==> src/rtl/signal_gen_sequencer.sv <==
// Run controller for a signal_generator: clears it with a one-cycle sync
// reset, then issues enable strobes every DIV+1 clocks for a programmed
// number of steps (or continuously when the step count is zero).
module signal_gen_sequencer #(
    parameter int unsigned DIV_WIDTH  = 16,
    parameter int unsigned STEP_WIDTH = 16
) (
    input  logic                  clk_i,
    input  logic                  a_rst_n_i,
    input  logic                  start_i,
    input  logic                  stop_i,
    input  logic [DIV_WIDTH-1:0]  cfg_div_i,
    input  logic [STEP_WIDTH-1:0] cfg_steps_i,
    output logic                  gen_rst_n_o,
    output logic                  gen_en_o,
    output logic                  busy_o,
    output logic                  done_o,
    output logic [STEP_WIDTH-1:0] step_cnt_o
);

    typedef enum logic [1:0] {
        S_IDLE  = 2'd0,
        S_CLEAR = 2'd1,
        S_RUN   = 2'd2,
        S_DONE  = 2'd3
    } state_t;

    state_t                r_state;
    state_t                w_state_nxt;
    logic [DIV_WIDTH-1:0]  r_div_q;
    logic [DIV_WIDTH-1:0]  w_div_nxt;
    logic [DIV_WIDTH-1:0]  r_presc;
    logic [DIV_WIDTH-1:0]  w_presc_nxt;
    logic [STEP_WIDTH-1:0] r_steps_q;
    logic [STEP_WIDTH-1:0] w_steps_nxt;
    logic [STEP_WIDTH-1:0] r_step_cnt;
    logic [STEP_WIDTH-1:0] w_step_nxt;
    logic                  r_gen_rst_n;
    logic                  w_strobe;
    logic                  w_last;

    // Strobe is decoded purely from registered state, no input feeds it
    assign w_strobe = (r_state == S_RUN) && (r_presc == r_div_q);

    // Final strobe of a finite run; zero steps means run until stopped
    assign w_last = (r_steps_q != '0) &&
                    (r_step_cnt == (r_steps_q - STEP_WIDTH'(1)));

    // Next-state and datapath update
    always_comb begin
        w_state_nxt = r_state;
        w_div_nxt   = r_div_q;
        w_steps_nxt = r_steps_q;
        w_presc_nxt = r_presc;
        w_step_nxt  = r_step_cnt;
        case (r_state)
            S_IDLE: begin
                if (start_i && !stop_i) begin
                    w_div_nxt   = cfg_div_i;
                    w_steps_nxt = cfg_steps_i;
                    w_presc_nxt = '0;
                    w_step_nxt  = '0;
                    w_state_nxt = S_CLEAR;
                end
            end
            S_CLEAR: begin
                w_state_nxt = stop_i ? S_IDLE : S_RUN;
            end
            S_RUN: begin
                if (r_presc == r_div_q) begin
                    w_presc_nxt = '0;
                end else begin
                    w_presc_nxt = r_presc + DIV_WIDTH'(1);
                end
                if (w_strobe) begin
                    w_step_nxt = r_step_cnt + STEP_WIDTH'(1);
                end
                if (stop_i) begin
                    w_state_nxt = S_IDLE;
                end else if (w_strobe && w_last) begin
                    w_state_nxt = S_DONE;
                end
            end
            S_DONE: begin
                w_state_nxt = S_IDLE;
            end
            default: begin
                w_state_nxt = S_IDLE;
            end
        endcase
    end

    // State and datapath registers; generator reset drops on entry to CLEAR
    always_ff @(posedge clk_i or negedge a_rst_n_i) begin
        if (!a_rst_n_i) begin
            r_state     <= S_IDLE;
            r_div_q     <= '0;
            r_steps_q   <= '0;
            r_presc     <= '0;
            r_step_cnt  <= '0;
            r_gen_rst_n <= 1'b0;
        end else begin
            r_state     <= w_state_nxt;
            r_div_q     <= w_div_nxt;
            r_steps_q   <= w_steps_nxt;
            r_presc     <= w_presc_nxt;
            r_step_cnt  <= w_step_nxt;
            r_gen_rst_n <= (w_state_nxt != S_CLEAR);
        end
    end

    assign gen_rst_n_o = r_gen_rst_n;
    assign gen_en_o    = w_strobe;
    assign busy_o      = (r_state != S_IDLE);
    assign done_o      = (r_state == S_DONE);
    assign step_cnt_o  = r_step_cnt;

endmodule

==> config.mk <==
export PLATFORM = asap7
export DESIGN_NAME = signal_gen_sequencer
export DESIGN_NICKNAME = d
export VERILOG_FILES = /design/src/rtl/signal_gen_sequencer.sv
export SDC_FILE = /design/constraint.sdc
export NUM_CORES = 1
export LEC_CHECK = 0
export ABC_AREA = 1
export BUFFER_PORTS_ARGS = -buffer_cell BUFx2_ASAP7_75t_R
export CAP_MARGIN = 15
export CORE_MARGIN = 1.5
export CORE_UTILIZATION = 59
export CORNER = BC
export CTS_CLUSTER_DIAMETER = 10
export CTS_CLUSTER_SIZE = 16
export DETAILED_ROUTE_END_ITERATION = 10
export PLACE_DENSITY = 0.82
export SLEW_MARGIN = 30
export SYNTH_ARGS = -nofsm -noshare
export SYNTH_HDL_FRONTEND = slang
export SYNTH_SLANG_ARGS = --single-unit
==> constraint.sdc <==
# times in ps, capacitances in fF
create_clock -name clk_i -period 290 [get_ports clk_i]
set_clock_uncertainty 5 [all_clocks]
set_input_delay 0 -clock clk_i [delete_from_list [all_inputs] [get_ports clk_i]]
set_output_delay 0 -clock clk_i [all_outputs]
set_load 1 [all_outputs]
; ---- Yosys cells after proc, flatten, opt, wreduce, memory -nomap -nowiden
; Index checks and enable logic that the tools add are counted.
[word_totals]
reg_bits = 67
word_cells = 39
[classes]
n_mux = 10
eq_ne = 8
addsub = 3
reduce_logical = 12
[ops]
columns = operator, n
row1 = 16-bit case mux with 2 select lines, 2
row2 = 16-bit 2-to-1 mux, 3
row3 = "16-bit by 1-bit adder with 16-bit output, second input constant", 2
row4 = 16-bit equality test, 2
row5 = 16-bit nonzero test, 1
row6 = "16-bit by 1-bit subtractor with 16-bit output, second input constant", 1
row7 = 2-bit 2-to-1 mux, 4
row8 = 2-bit case mux with 4 select lines, 1
row9 = "2-bit equality test, second input constant", 2
row10 = 1-bit logical AND, 4
row11 = "2-bit inequality test, second input constant", 2
row12 = 2-bit AND reduction, 2
row13 = 2-bit nonzero test, 2
row14 = 3-bit AND reduction, 1
row15 = "2-bit by 1-bit equality test with 1-bit output, second input constant", 1
row16 = 2-bit logical NOT, 1
row17 = "2-bit by 1-bit inequality test with 1-bit output, second input constant", 1
row18 = 1-bit logical NOT, 1

; ---- Logic depth before layout (Yosys ltp)
; Gate-level depths: netlist of run 1.
[depth]
ltp_word = 8
mapped_depth = 12

; ---- Worst setup path after synthesis of run 1
; OpenSTA, ideal clock, no wires.
[synth_path]
path_type = register to register
start = reg r_presc[1]
end = reg r_presc[11]
period_less_slack_ps = 223.2
stages_incl_launch_ff = 11
slack_ps = 66.8
arrival_time_ps = 203.5
cell_sequence = DFFASRHQNx1 XOR2x2 NOR2x1 NAND2x1 NOR2x1 NAND2x2 OAI21x1 INVx3 BUFx6f OA21x2 OA21x2
[synth_between]
elab_chain_len = 3
word_cells_on_any_way = 4
classes_between = 1 x add/sub / 1 x eq/ne / 2 x mux
[synth_lines]
columns = item, line
row1 = "start, declared", 32  ; logic [DIV_WIDTH-1:0] r_presc;
row2 = "start signal, assigned", 106  ; r_presc <= w_presc_nxt;
row3 = 16-bit by 1-bit adder with 16-bit output / 16-bit equality test (equally long branches), "73, 70"
row4 = 16-bit 2-to-1 mux *, 70  ; if (r_presc == r_div_q) begin
row5 = 16-bit case mux with 2 select lines *, 56  ; case (r_state)
; Every way passes the cells marked *; elsewhere a longest branch is shown, timed or not.
; A chain may end at the register's enable or synchronous reset.

; ---- Final worst setup path of run 1
[layout_path]
start = reg r_presc[2]
end = out gen_en_o
[layout_between]
elab_chain_len = 2
[layout_lines]
columns = item, line
row1 = 16-bit equality test, 43  ; assign w_strobe = (r_state == S_RUN) && (r_presc == r_div_q);
row2 = 1-bit logical AND, 43
row3 = "end, declared", 15  ; output logic gen_en_o,
; No other way between the ends.

==> run_results.csv, run 1 <==
group,metric,value,unit
yosys,synth_top_area_cell,"DFFASRHQNx1",
global_routing,grt_pass1_vias,4413,
die,die_w,13.1,µm
cts,cts-resized-gates,0,
route,wl_m4,113,µm
die,fp.dieH,13.1,µm
sta,fmax,4.09,GHz
yosys,synth-seq-cells,67,
yosys,synth_top_area_share,42.2,%
cells_and_area,design_area,80.6,µm²
cts,cts_inserted_buffers,9,
worst_setup_path,slowest_stage,"DFFASRHQNx1",
worst_setup_path,cp_slowest_stage_delay,57,ps
place,place.gp.congestion,0.540,
pwr,clkPwrFrac,22.4,%
pwr,p_per_area,12200,mW/mm²
global_routing,grt_use_total,8.97,%
place,dpl.hpwl,808,µm
die,io_pins,56,
cells_and_area,n_antenna_cell,0,
pwr,p_leak,40.6,nW
worst_hold_path,min-delay-start,"cfg_steps_i[8]",
yosys,yosysSeqAreaShare,42.2,%
worst_setup_path,cp-startpoint,"r_presc[2]$_DFFE_PN0P_",
pwr,switching_share,37.0,%
die,initial_utilization,61.6,%
yosys,async_flop_share,100,%
yosys,synth_commonest_cells,"NOR2x1 (79), DFFASRHQNx1 (67), NAND2x1 (50), INVx1 (46), AO21x1 (41)",
sta,final_hold_viol_count,0,
global_routing,grt_first_pass_wirelength,1.98,mm
place,place_ws,52.3,ps
cts,cts_root_buf,"BUFx2",
route,m3_length,663,µm
route,wl_per_cell,1.63,µm
worst_setup_path,r2r_cells,9,
sta,worstMarginPinSlew,104,ps
route,routed_wl,1.24,mm
sta,setup_violations,0,
route,initialDrtViolationCount,105,
yosys,syn_inst,422,
route,ant_nets,0,
pwr,seqPwrFrac,37.8,%
yosys,synth_area_leaders,"DFFASRHQNx1 (42%), NOR2x1 (11%), XOR2x2 (8.5%), NAND2x1 (7.3%), AO21x1 (6.0%)",
worst_setup_path,cp-end-kind,"primary output",
sta,slew_violations,0,
cts,clock-sinks,67,
pwr,ir_drop,0.00464,V
cts,cts_tree,"done",
cells_and_area,synthToLayoutAreaGrowth,33.9,%
route,wl_m2,424,µm
global_routing,gr-total-overflow,0,
yosys,synth_area_per_cell,0.143,µm²
route,vias_per_cell,6.03,
route,vias,4592,
worst_setup_path,rr_startpoint,"r_presc[14]$_DFFE_PN0P_",
cts,cts-htree-levels,3,
place,placed_area,68.4,µm²
sta,period_share,84.2,%
yosys,yosysMostFrequentCell,"NOR2x1",
worst_setup_path,cp_max_fo,11,
worst_setup_path,critPathLaunchType,"flip-flop",
cts,clk_latency,48,ps
place,io_buffer_count,55,
worst_setup_path,cp_cell_sequence,"XOR2x2, NOR2x1, NAND2x1, NOR2x1, NAND2x2, NOR2x1, BUFx2",
sta,tns,0,ps
sta,finalCriticalPeriod,244,ps
cells_and_area,drive_above_1_share,40.6,%
global_routing,grt_max_degree,68,
status,run_status,"finished, final reports clean",
route,dr.pass1.iters,4,
die,core,97.6,µm²
yosys,ys_types,35,
yosys,yosys_warnings,1,
cts,clk_path_buf_depth,2,
cts,clk_pin_slew,29,ps
flow_run,drv_cap,0,
sta,final_critical_path_setup_slack,45.7,ps
die,fp.dieArea,172,µm²
worst_hold_path,hold_path_class,"in -> reg",
cells_and_area,nets,721,
cells_and_area,fillers,440,
yosys,synth_area,60.2,µm²
worst_setup_path,worstSetupPathType,"reg -> out",
sta,maxSlewHeadroom,67.5,%
worst_setup_path,cp_common_cell,"NOR2x1",
pwr,switchingPower,0.363,mW
yosys,synth-main-ff-cell,"DFFASRHQNx1",
worst_setup_path,worstPathArrival,239,ps
worst_setup_path,worst_ep_required_time,285,ps
pwr,intPower,0.617,mW
die,rows,36,
pwr,comb_power_share,39.9,%
worst_hold_path,holdPathStages,6,
sta,rsz0062_at_grt,"false",
cts,cts_setup_buffers,0,
route,drc,0,
[registers in the layout, indices dropped and copies added (netlist names)]
signal       flops
r_div_q         16
step_cnt_o      16
r_steps_q       16
r_presc         16
r_state          2
gen_rst_n_o      1
[power groups by stage]
| stage | registers, mW | clock network [mW] | logic [mW] |
|---|---|---|---|
| after floorplan | 0.366 | 0 | 0.286 |
| after detailed placement | 0.378 | 0 | 0.315 |
| after global placement | 0.377 | 0 | 0.310 |
| after global routing | 0.375 | 0.230 | 0.408 |
| final | 0.370 | 0.219 | 0.391 |
| after CTS | 0.371 | 0.219 | 0.378 |
[critical path, delay by kind of cell, from the launching register on]
family                    cells  cell delay, ps
xor gates and xnor gates      1              30
buffers and inverters         1              25
DFF                           1              57
and+or+nand+nor               5              78
[area by class of cell]
cell class              instances  area (µm²)  area share, %
tie cells                      67        2.93           3.64
clock buffers                  11        1.01           1.25
inverters                      50        2.26           2.80
flip-flops and latches         67        25.4           31.5
well taps                      72        2.10           2.61
clock inverters                 5       0.423          0.525
repair buffers                199        15.0           18.7
multi-input cells             291        31.4           39.0
[path summary, 6_finish.rpt]
kind / endpoint / slack, ps
max: gen_en_o / 46
max reg2reg: step_cnt_o[12]$_DFFE_PN0P_ / 47
min reg2reg: r_presc[15]$_DFFE_PN0P_ / 41
min in group asynchronous: r_div_q[7]$_DFFE_PN0P_ / 6
min: r_steps_q[8]$_DFFE_PN0P_ / 4
max in group asynchronous: r_presc[10]$_DFFE_PN0P_ / 240
[cell usage in the layout (no fill, tap or decap), types with 3 or more instances in the layout]
cell         netlist  layout
XOR2x2            32      32
AO22x1             5       5
AO32x1             7       7
NOR3x1             6       6
XOR2x1             6       6
AO21x1            41      41
NOR2x1            79      78
OR2x2              3       3
INVx1             46      46
NAND2x1           50      50
NAND3x1            6       6
TIEHIx1            1      67
INVx2              3       3
DFFASRHQNx1       67      67
AND2x2             8       8
XNOR2x2            6       6
INVx3              1       4
BUFx2              9     204
AOI21x1            5       5
OAI21x1            7       7
OA211x2            3       3
AND3x1             9       9
OA21x2             4       4
[per-layer routing]
metal / vias up / share of wire, % / track usage [%]
M1: 1789 / - / -
M2: 2490 / 34 / 19.4
M3: 266 / 53 / 19.5
M4: 47 / 9.1 / 2.17
M5: 0 / 3.2 / 2.45
M6: 0 / 0 / 0
M7: - / 0 / 0
[through the flow]
step / hold WS, ps / power (mW) / utilization, % / std cells
2_1_floorplan: -21.9 / 0.653 / - / 488
3_3_place_gp: 9.43 / 0.688 / 70.0 / 604
3_5_place_dp: 9.76 / 0.693 / 70.0 / 604
4_1_cts: -6.50 / 0.968 / 80.8 / 745
5_1_grt: 2.83 / 1.01 / 82.5 / 762
6_report: 4.42 / 0.980 / 82.5 / 762
[logic make-up after synthesis]
group                     count (synthesis)  share of synthesized area, %
AOI/OAI and AO/OA                        77                          13.3
xor gates and xnor gates                 44                          11.9
buffers and inverters                    63                          5.62
DFF                                      67                          42.2
other                                     1                        0.0727
and+or+nand+nor                         170                          26.9
[what timing repair did]
item	in CTS	in global routing
endpoints found under the setup margin	0	0
hold buffers	125	15
hold endpoints to repair	87	53
(Power assumes the default switching activity.)
==> run 2: changes to the inputs <==
--- a/config.mk
+++ b/config.mk
@@ -5,7 +5,7 @@
 export SDC_FILE = /design/constraint.sdc
 export NUM_CORES = 1
 export LEC_CHECK = 0
-export ABC_AREA = 1
+export ABC_AREA = 0
 export BUFFER_PORTS_ARGS = -buffer_cell BUFx2_ASAP7_75t_R
 export CAP_MARGIN = 15
 export CORE_MARGIN = 1.5
==> constraint.sdc (replaced) <==
# times in ps, capacitances in fF
create_clock -name clk_i -period 230 [get_ports clk_i]
set_clock_uncertainty 5 [all_clocks]
set_input_delay 0 -clock clk_i [delete_from_list [all_inputs] [get_ports clk_i]]
set_output_delay 0 -clock clk_i [all_outputs]
set_load 1 [all_outputs]
==> run_results.csv, run 2 <==
group,metric,value,unit
cts,cts_tree,"done",
worst_setup_path,r2r_setup_slack,-22,ps
sta,period_share,110,%
worst_setup_path,worst_ep_required_time,258,ps
die,core,96.6,µm²
sta,finalCriticalPeriod,252,ps
route,vias,5745,
die,fp.dieArea,168,µm²
place,place.gp.congestion,0.552,
worst_setup_path,cp_slowest_stage_delay,52,ps
flow_run,drv_cap,0,
global_routing,grt_pass1_vias,5344,
sta,maxSlewHeadroom,66.7,%
yosys,synth-seq-cells,67,
sta,slew_violations,0,
route,m3_length,986,µm
yosys,yosys_warnings,1,
yosys,synth_area_leaders,"DFFASRHQNx1 (43%), AO21x1 (8.1%), XOR2x2 (6.8%), NOR2x1 (5.2%), XNOR2x2 (3.3%)",
yosys,async_flop_share,100,%
place,dpl.hpwl,934,µm
cells_and_area,layout_common_cells,"BUFx2 (199), BUFx3 (85), DFFASRHQNx1 (67), TIEHIx1 (67), AO21x1 (54)",
worst_setup_path,worstSetupPathType,"reg -> reg",
cells_and_area,fillers,293,
sta,fmax,3.97,GHz
cells_and_area,design_area,87.0,µm²
route,wl_m4,251,µm
route,routed_wl,1.86,mm
cts,clock-sinks,67,
global_routing,grt_max_degree,37,
worst_setup_path,critPathLaunchType,"flip-flop",
pwr,clkPwrFrac,22.2,%
pwr,ir_drop,0.00583,V
global_routing,grt_use_total,12.8,%
die,initial_utilization,60.7,%
pwr,switchingPower,0.450,mW
route,wl_per_cell,2.26,µm
worst_hold_path,hold_path_class,"in -> async",
cts,clk_path_buf_depth,2,
sta,setup_violations,19,
worst_setup_path,worstPathArrival,280,ps
die,die_w,13.0,µm
cts,cts_inserted_buffers,9,
yosys,synth_top_area_share,43.3,%
yosys,synth_area,58.7,µm²
pwr,seqPwrFrac,33.4,%
sta,rsz0062_at_grt,"true",
die,fp.dieH,13.0,µm
yosys,yosysSeqAreaShare,43.3,%
cells_and_area,n_antenna_cell,0,
die,io_pins,56,
route,initialDrtViolationCount,156,
place,io_buffer_count,55,
pwr,p_per_area,15000,mW/mm²
cells_and_area,drive_above_1_share,53.1,%
status,run_status,"complete, but fails checks",
worst_setup_path,cp-end-kind,"flip-flop",
sta,worstMarginPinSlew,107,ps
sta,tns,-236,ps
route,wl_m2,528,µm
route,drc,0,
pwr,comb_power_share,44.4,%
status,violations,"setup timing",
yosys,ys_types,34,
cells_and_area,final_util,90.1,%
cts,clk_latency,48,ps
route,dr.pass1.iters,4,
yosys,synth_commonest_cells,"DFFASRHQNx1 (67), AO21x1 (54), NOR2x1 (35), INVx1 (33), XOR2x2 (25)",
yosys,synth_area_per_cell,0.144,µm²
place,placed_area,72.5,µm²
worst_setup_path,cp_max_fo,6,
worst_setup_path,cp_cell_sequence,"XOR2x2, OR4x1, OR2x2, OR3x2, INVx6, BUFx12f, BUFx6f, AND3x1, AO21x1",
worst_setup_path,slowest_stage,"DFFASRHQNx1",
yosys,syn_inst,408,
cts,cts-htree-levels,3,
cts,clk_pin_slew,30,ps
yosys,synth-main-ff-cell,"DFFASRHQNx1",
pwr,intPower,0.855,mW
cts,cts_root_buf,"BUFx2",
cells_and_area,layout_commonest_cell,"BUFx2",
pwr,switching_share,34.5,%
sta,final_critical_path_setup_slack,-21.9,ps
pwr,p_leak,52.1,nW
cells_and_area,synthToLayoutAreaGrowth,48.4,%
die,rows,36,
yosys,yosysMostFrequentCell,"DFFASRHQNx1",
yosys,synth_top_area_cell,"DFFASRHQNx1",
global_routing,grt_first_pass_wirelength,2.71,mm
sta,final_hold_viol_count,0,
cells_and_area,nets,784,
route,vias_per_cell,6.97,
global_routing,gr-total-overflow,0,
route,ant_nets,0,
run 2: changes by cell type after synthesis, sizes merged, moves of 9 or more:
cell and delta:
AND2 +12, AO21 +14, BUF +9, INV -16, NAND2 -35, NOR2 -45
OR2 +11, OR3 +16, XOR2 -13
run 2: power by group through the flow:
stage | Clock (mW) | Combinational, mW | Sequential (mW)
after global routing | 0.298 | 0.592 | 0.438
final | 0.290 | 0.579 | 0.435
after CTS | 0.278 | 0.543 | 0.431
after floorplan | 0 | 0.307 | 0.446
after global placement | 0 | 0.428 | 0.443
after detailed placement | 0 | 0.434 | 0.444
run 2: area by class of cell:
class	instances	area, µm²	share of cell area, %
clock buffers	14	1.34	1.54
well taps	72	2.10	2.41
clock inverters	1	0.0729	0.0838
tie cells	67	2.93	3.37
repair buffers	285	23.0	26.5
multi-input cells	284	30.6	35.1
flip-flops and latches	67	25.4	29.2
inverters	34	1.59	1.83
run 2: final timing paths:
check                                   startpoint                         end  cells after the start
max in group asynchronous                a_rst_n_i     r_div_q[10]$_DFFE_PN0P_                      5
max reg2reg                 r_div_q[3]$_DFFE_PN0P_  step_cnt_o[14]$_DFFE_PN0P_                      9
min reg2reg                r_presc[13]$_DFFE_PN0P_     r_presc[13]$_DFFE_PN0P_                      2
max                         r_div_q[3]$_DFFE_PN0P_  step_cnt_o[14]$_DFFE_PN0P_                      9
min in group clk_i                  cfg_steps_i[9]    r_steps_q[9]$_DFFE_PN0P_                      6
min                                      a_rst_n_i      r_div_q[3]$_DFFE_PN0P_                      6
run 2: cell families (layout without fill, tap and decap cells):
family | after synthesis | after routing | share of synthesized area [%]
buf+inv | 56 | 334 | 5.47
xor+xnor | 37 | 37 | 10.1
simple gates | 153 | 153 | 24.8
other cells | 1 | 67 | 0.0746
compound gates | 94 | 94 | 16.3
flops | 67 | 67 | 43.3
run 2: worst max-delay path: cells and delay by family (launching register included):
kind | cells | cell delay [ps]
compound gates | 1 | 13
xor+xnor | 1 | 23
flops | 1 | 52
simple gates | 4 | 101
buf+inv | 3 | 37
run 2: layer usage:
metal	global-route usage, %	part of all wire [%]
M2	25.4	28
M3	28.9	53
M4	2.91	13
M5	4.95	5.1
M6	0	0
M7	0	0
run 2: repair_timing:
item,CTS,global route
hold endpoints to repair,67,0
setup buffers,19,9
hold buffers,133,0
cloned,1,0
pin swaps,27,9
endpoints found under the setup margin,12,30
resized for setup,11,0
run 2: through the flow:
stage	hold slack [ps]	cells	power, mW	worst slack, ps
floorplan	-21.9	474	0.754	-15.0
global placement	9.68	649	0.871	-1.80
finish	4.69	824	1.30	-21.9
CTS	5.90	816	1.25	-8.00
global route	5.34	824	1.33	-23.3
detailed placement	9.95	649	0.878	-3.50
==> run 3: changes to the inputs <==
--- a/config.mk
+++ b/config.mk
@@ -9,12 +9,13 @@
 export BUFFER_PORTS_ARGS = -buffer_cell BUFx2_ASAP7_75t_R
 export CAP_MARGIN = 15
 export CORE_MARGIN = 1.5
-export CORE_UTILIZATION = 59
+export CORE_UTILIZATION = 60
 export CORNER = BC
+export CTS_BUF_LIST = BUFx8_ASAP7_75t_R
 export CTS_CLUSTER_DIAMETER = 10
 export CTS_CLUSTER_SIZE = 16
 export DETAILED_ROUTE_END_ITERATION = 10
-export PLACE_DENSITY = 0.82
+export PLACE_DENSITY = 0.83
 export SLEW_MARGIN = 30
 export SYNTH_ARGS = -nofsm -noshare
 export SYNTH_HDL_FRONTEND = slang
==> constraint.sdc (replaced) <==
# times in ps, capacitances in fF
create_clock -name clk_i -period 250 [get_ports clk_i]
set_clock_uncertainty 5 [all_clocks]
set_input_delay 0 -clock clk_i [delete_from_list [all_inputs] [get_ports clk_i]]
set_output_delay 0 -clock clk_i [all_outputs]
set_load 1 [all_outputs]
==> run_results.csv, run 3 (synthesized netlist as in run 2, its figures left out) <==
group,metric,value,unit
sta,period_share,99.5,%
sta,worstMarginPinSlew,114,ps
place,place_ws,3.39,ps
die,initial_utilization,61.4,%
sta,fmax,4.02,GHz
worst_hold_path,hold_path_class,"in -> reg",
route,wl_m2,446,µm
route,wl_per_cell,1.91,µm
route,drc,0,
route,ant_nets,0,
global_routing,grt_pass1_vias,4621,
cts,clk_latency,42,ps
sta,tns,0,ps
cells_and_area,layout_common_cells,"BUFx2 (153), DFFASRHQNx1 (67), TIEHIx1 (67)",
cells_and_area,nets,686,
global_routing,grt_max_degree,46,
cells_and_area,synthToLayoutAreaGrowth,33.5,%
cts,clock-sinks,67,
place,io_buffer_count,55,
route,vias_per_cell,6.59,
pwr,p_per_area,15000,mW/mm²
worst_setup_path,critPathLaunchType,"flip-flop",
route,vias,4793,
route,routed_wl,1.39,mm
sta,holdWs,1.17,ps
worst_setup_path,worst_ep_required_time,271,ps
cts,clk_path_buf_depth,2,
die,core,95.5,µm²
worst_setup_path,worstPathArrival,270,ps
sta,final_critical_path_setup_slack,1.24,ps
worst_hold_path,min-delay-start,"cfg_div_i[5]",
pwr,ir_drop,0.00611,V
global_routing,gr-total-overflow,0,
cells_and_area,n_antenna_cell,0,
cts,cts_root_buf,"BUFx8",
route,initialDrtViolationCount,164,
cells_and_area,drive_above_1_share,45.3,%
cts,cts_tree,"done",
sta,final_hold_viol_count,0,
worst_setup_path,cp-end-kind,"flip-flop",
place,dpl.hpwl,893,µm
cts,clk_pin_slew,15,ps
die,fp.dieArea,166,µm²
global_routing,grt_first_pass_wirelength,2.20,mm
flow_run,drv_cap,0,
sta,slew_violations,0,
cts,cts-htree-levels,3,
route,wl_m4,151,µm
worst_setup_path,rr_startpoint,"r_presc[5]$_DFFE_PN0P_",
die,fp.dieH,12.9,µm
pwr,p_leak,43.0,nW
sta,maxSlewHeadroom,64.5,%
sta,finalCriticalPeriod,249,ps
route,m3_length,753,µm
sta,setup_violations,0,
cts,cts_inserted_buffers,9,
die,die_w,12.9,µm
cells_and_area,layout_commonest_cell,"BUFx2",
die,io_pins,56,
global_routing,grt_use_total,10.3,%
sta,rsz0062_at_grt,"false",
worst_setup_path,worstSetupPathType,"reg -> reg",
status,run_status,"finished, final reports clean",
die,rows,36,
cells_and_area,final_util,82.0,%
worst_setup_path,cp-startpoint,"r_presc[5]$_DFFE_PN0P_",
place,place.gp.congestion,0.574,
route,dr.pass1.iters,4,
worst_setup_path,cp_max_fo,7,
run 3: worst paths after layout:
path	endpoint	cells past startpoint	slack, ps
worst min-delay path	r_div_q[5]$_DFFE_PN0P_	5	1
worst min register to register	step_cnt_o[5]$_DFFE_PN0P_	1	45
worst max-delay path	r_state[0]$_DFF_PN0_	7	1
min in group asynchronous	r_steps_q[12]$_DFFE_PN0P_	5	3
worst max register to register	r_state[0]$_DFF_PN0_	7	1
max in group asynchronous	r_presc[10]$_DFFE_PN0P_	5	193
run 3: routing by layer:
layer | vias up | track usage, % | share of wire (%)
M7 | - | 0 | 0
M6 | 0 | 0 | 0
M5 | 0 | 2.60 | 2.9
M4 | 44 | 2.60 | 11
M3 | 358 | 23.2 | 54
M2 | 2581 | 21.5 | 32
M1 | 1810 | - | -
run 3: worst max-delay path, cell delays in order (launching register included):
cell and delay, ps:
DFFASRHQNx1 53, XOR2x2 26, OR4x1 31, OR2x2 20, OR3x2 31, BUFx3 22
OR5x1 32, OAI21x1 10
run 3: layout make-up:
type,count,area (µm²)
clock buffer,9,1.57
timing repair inverter,1,0.0583
timing repair buffer,186,14.2
fill,416,17.2
inverter,34,1.53
multi-input combinational,284,30.0
tie,67,2.93
sequential,67,25.4
tap,72,2.10
clock inverter,7,0.525
run 3: what timing repair did:
action	CTS	global route
hold buffers	98	0
endpoints found under the setup margin	0	6
setup buffers	0	1
hold endpoints to repair	66	0
gates resized for setup	0	2
run 3: through the flow:
step / cells / cell area, µm² / power, mW
after global placement: 611 / 68.9 / 0.759
after detailed placement: 611 / 68.9 / 0.764
after CTS: 725 / 78.1 / 1.16
after floorplan: 474 / 61.6 / 0.692
after global routing: 727 / 78.3 / 1.21
final: 727 / 78.3 / 1.17
run 3: report_power, final:
group	leakage (nW)	switching, mW	internal (mW)
combinational	34.0	0.175	0.248
sequential	7.23	0.0518	0.354
clock	1.73	0.170	0.176
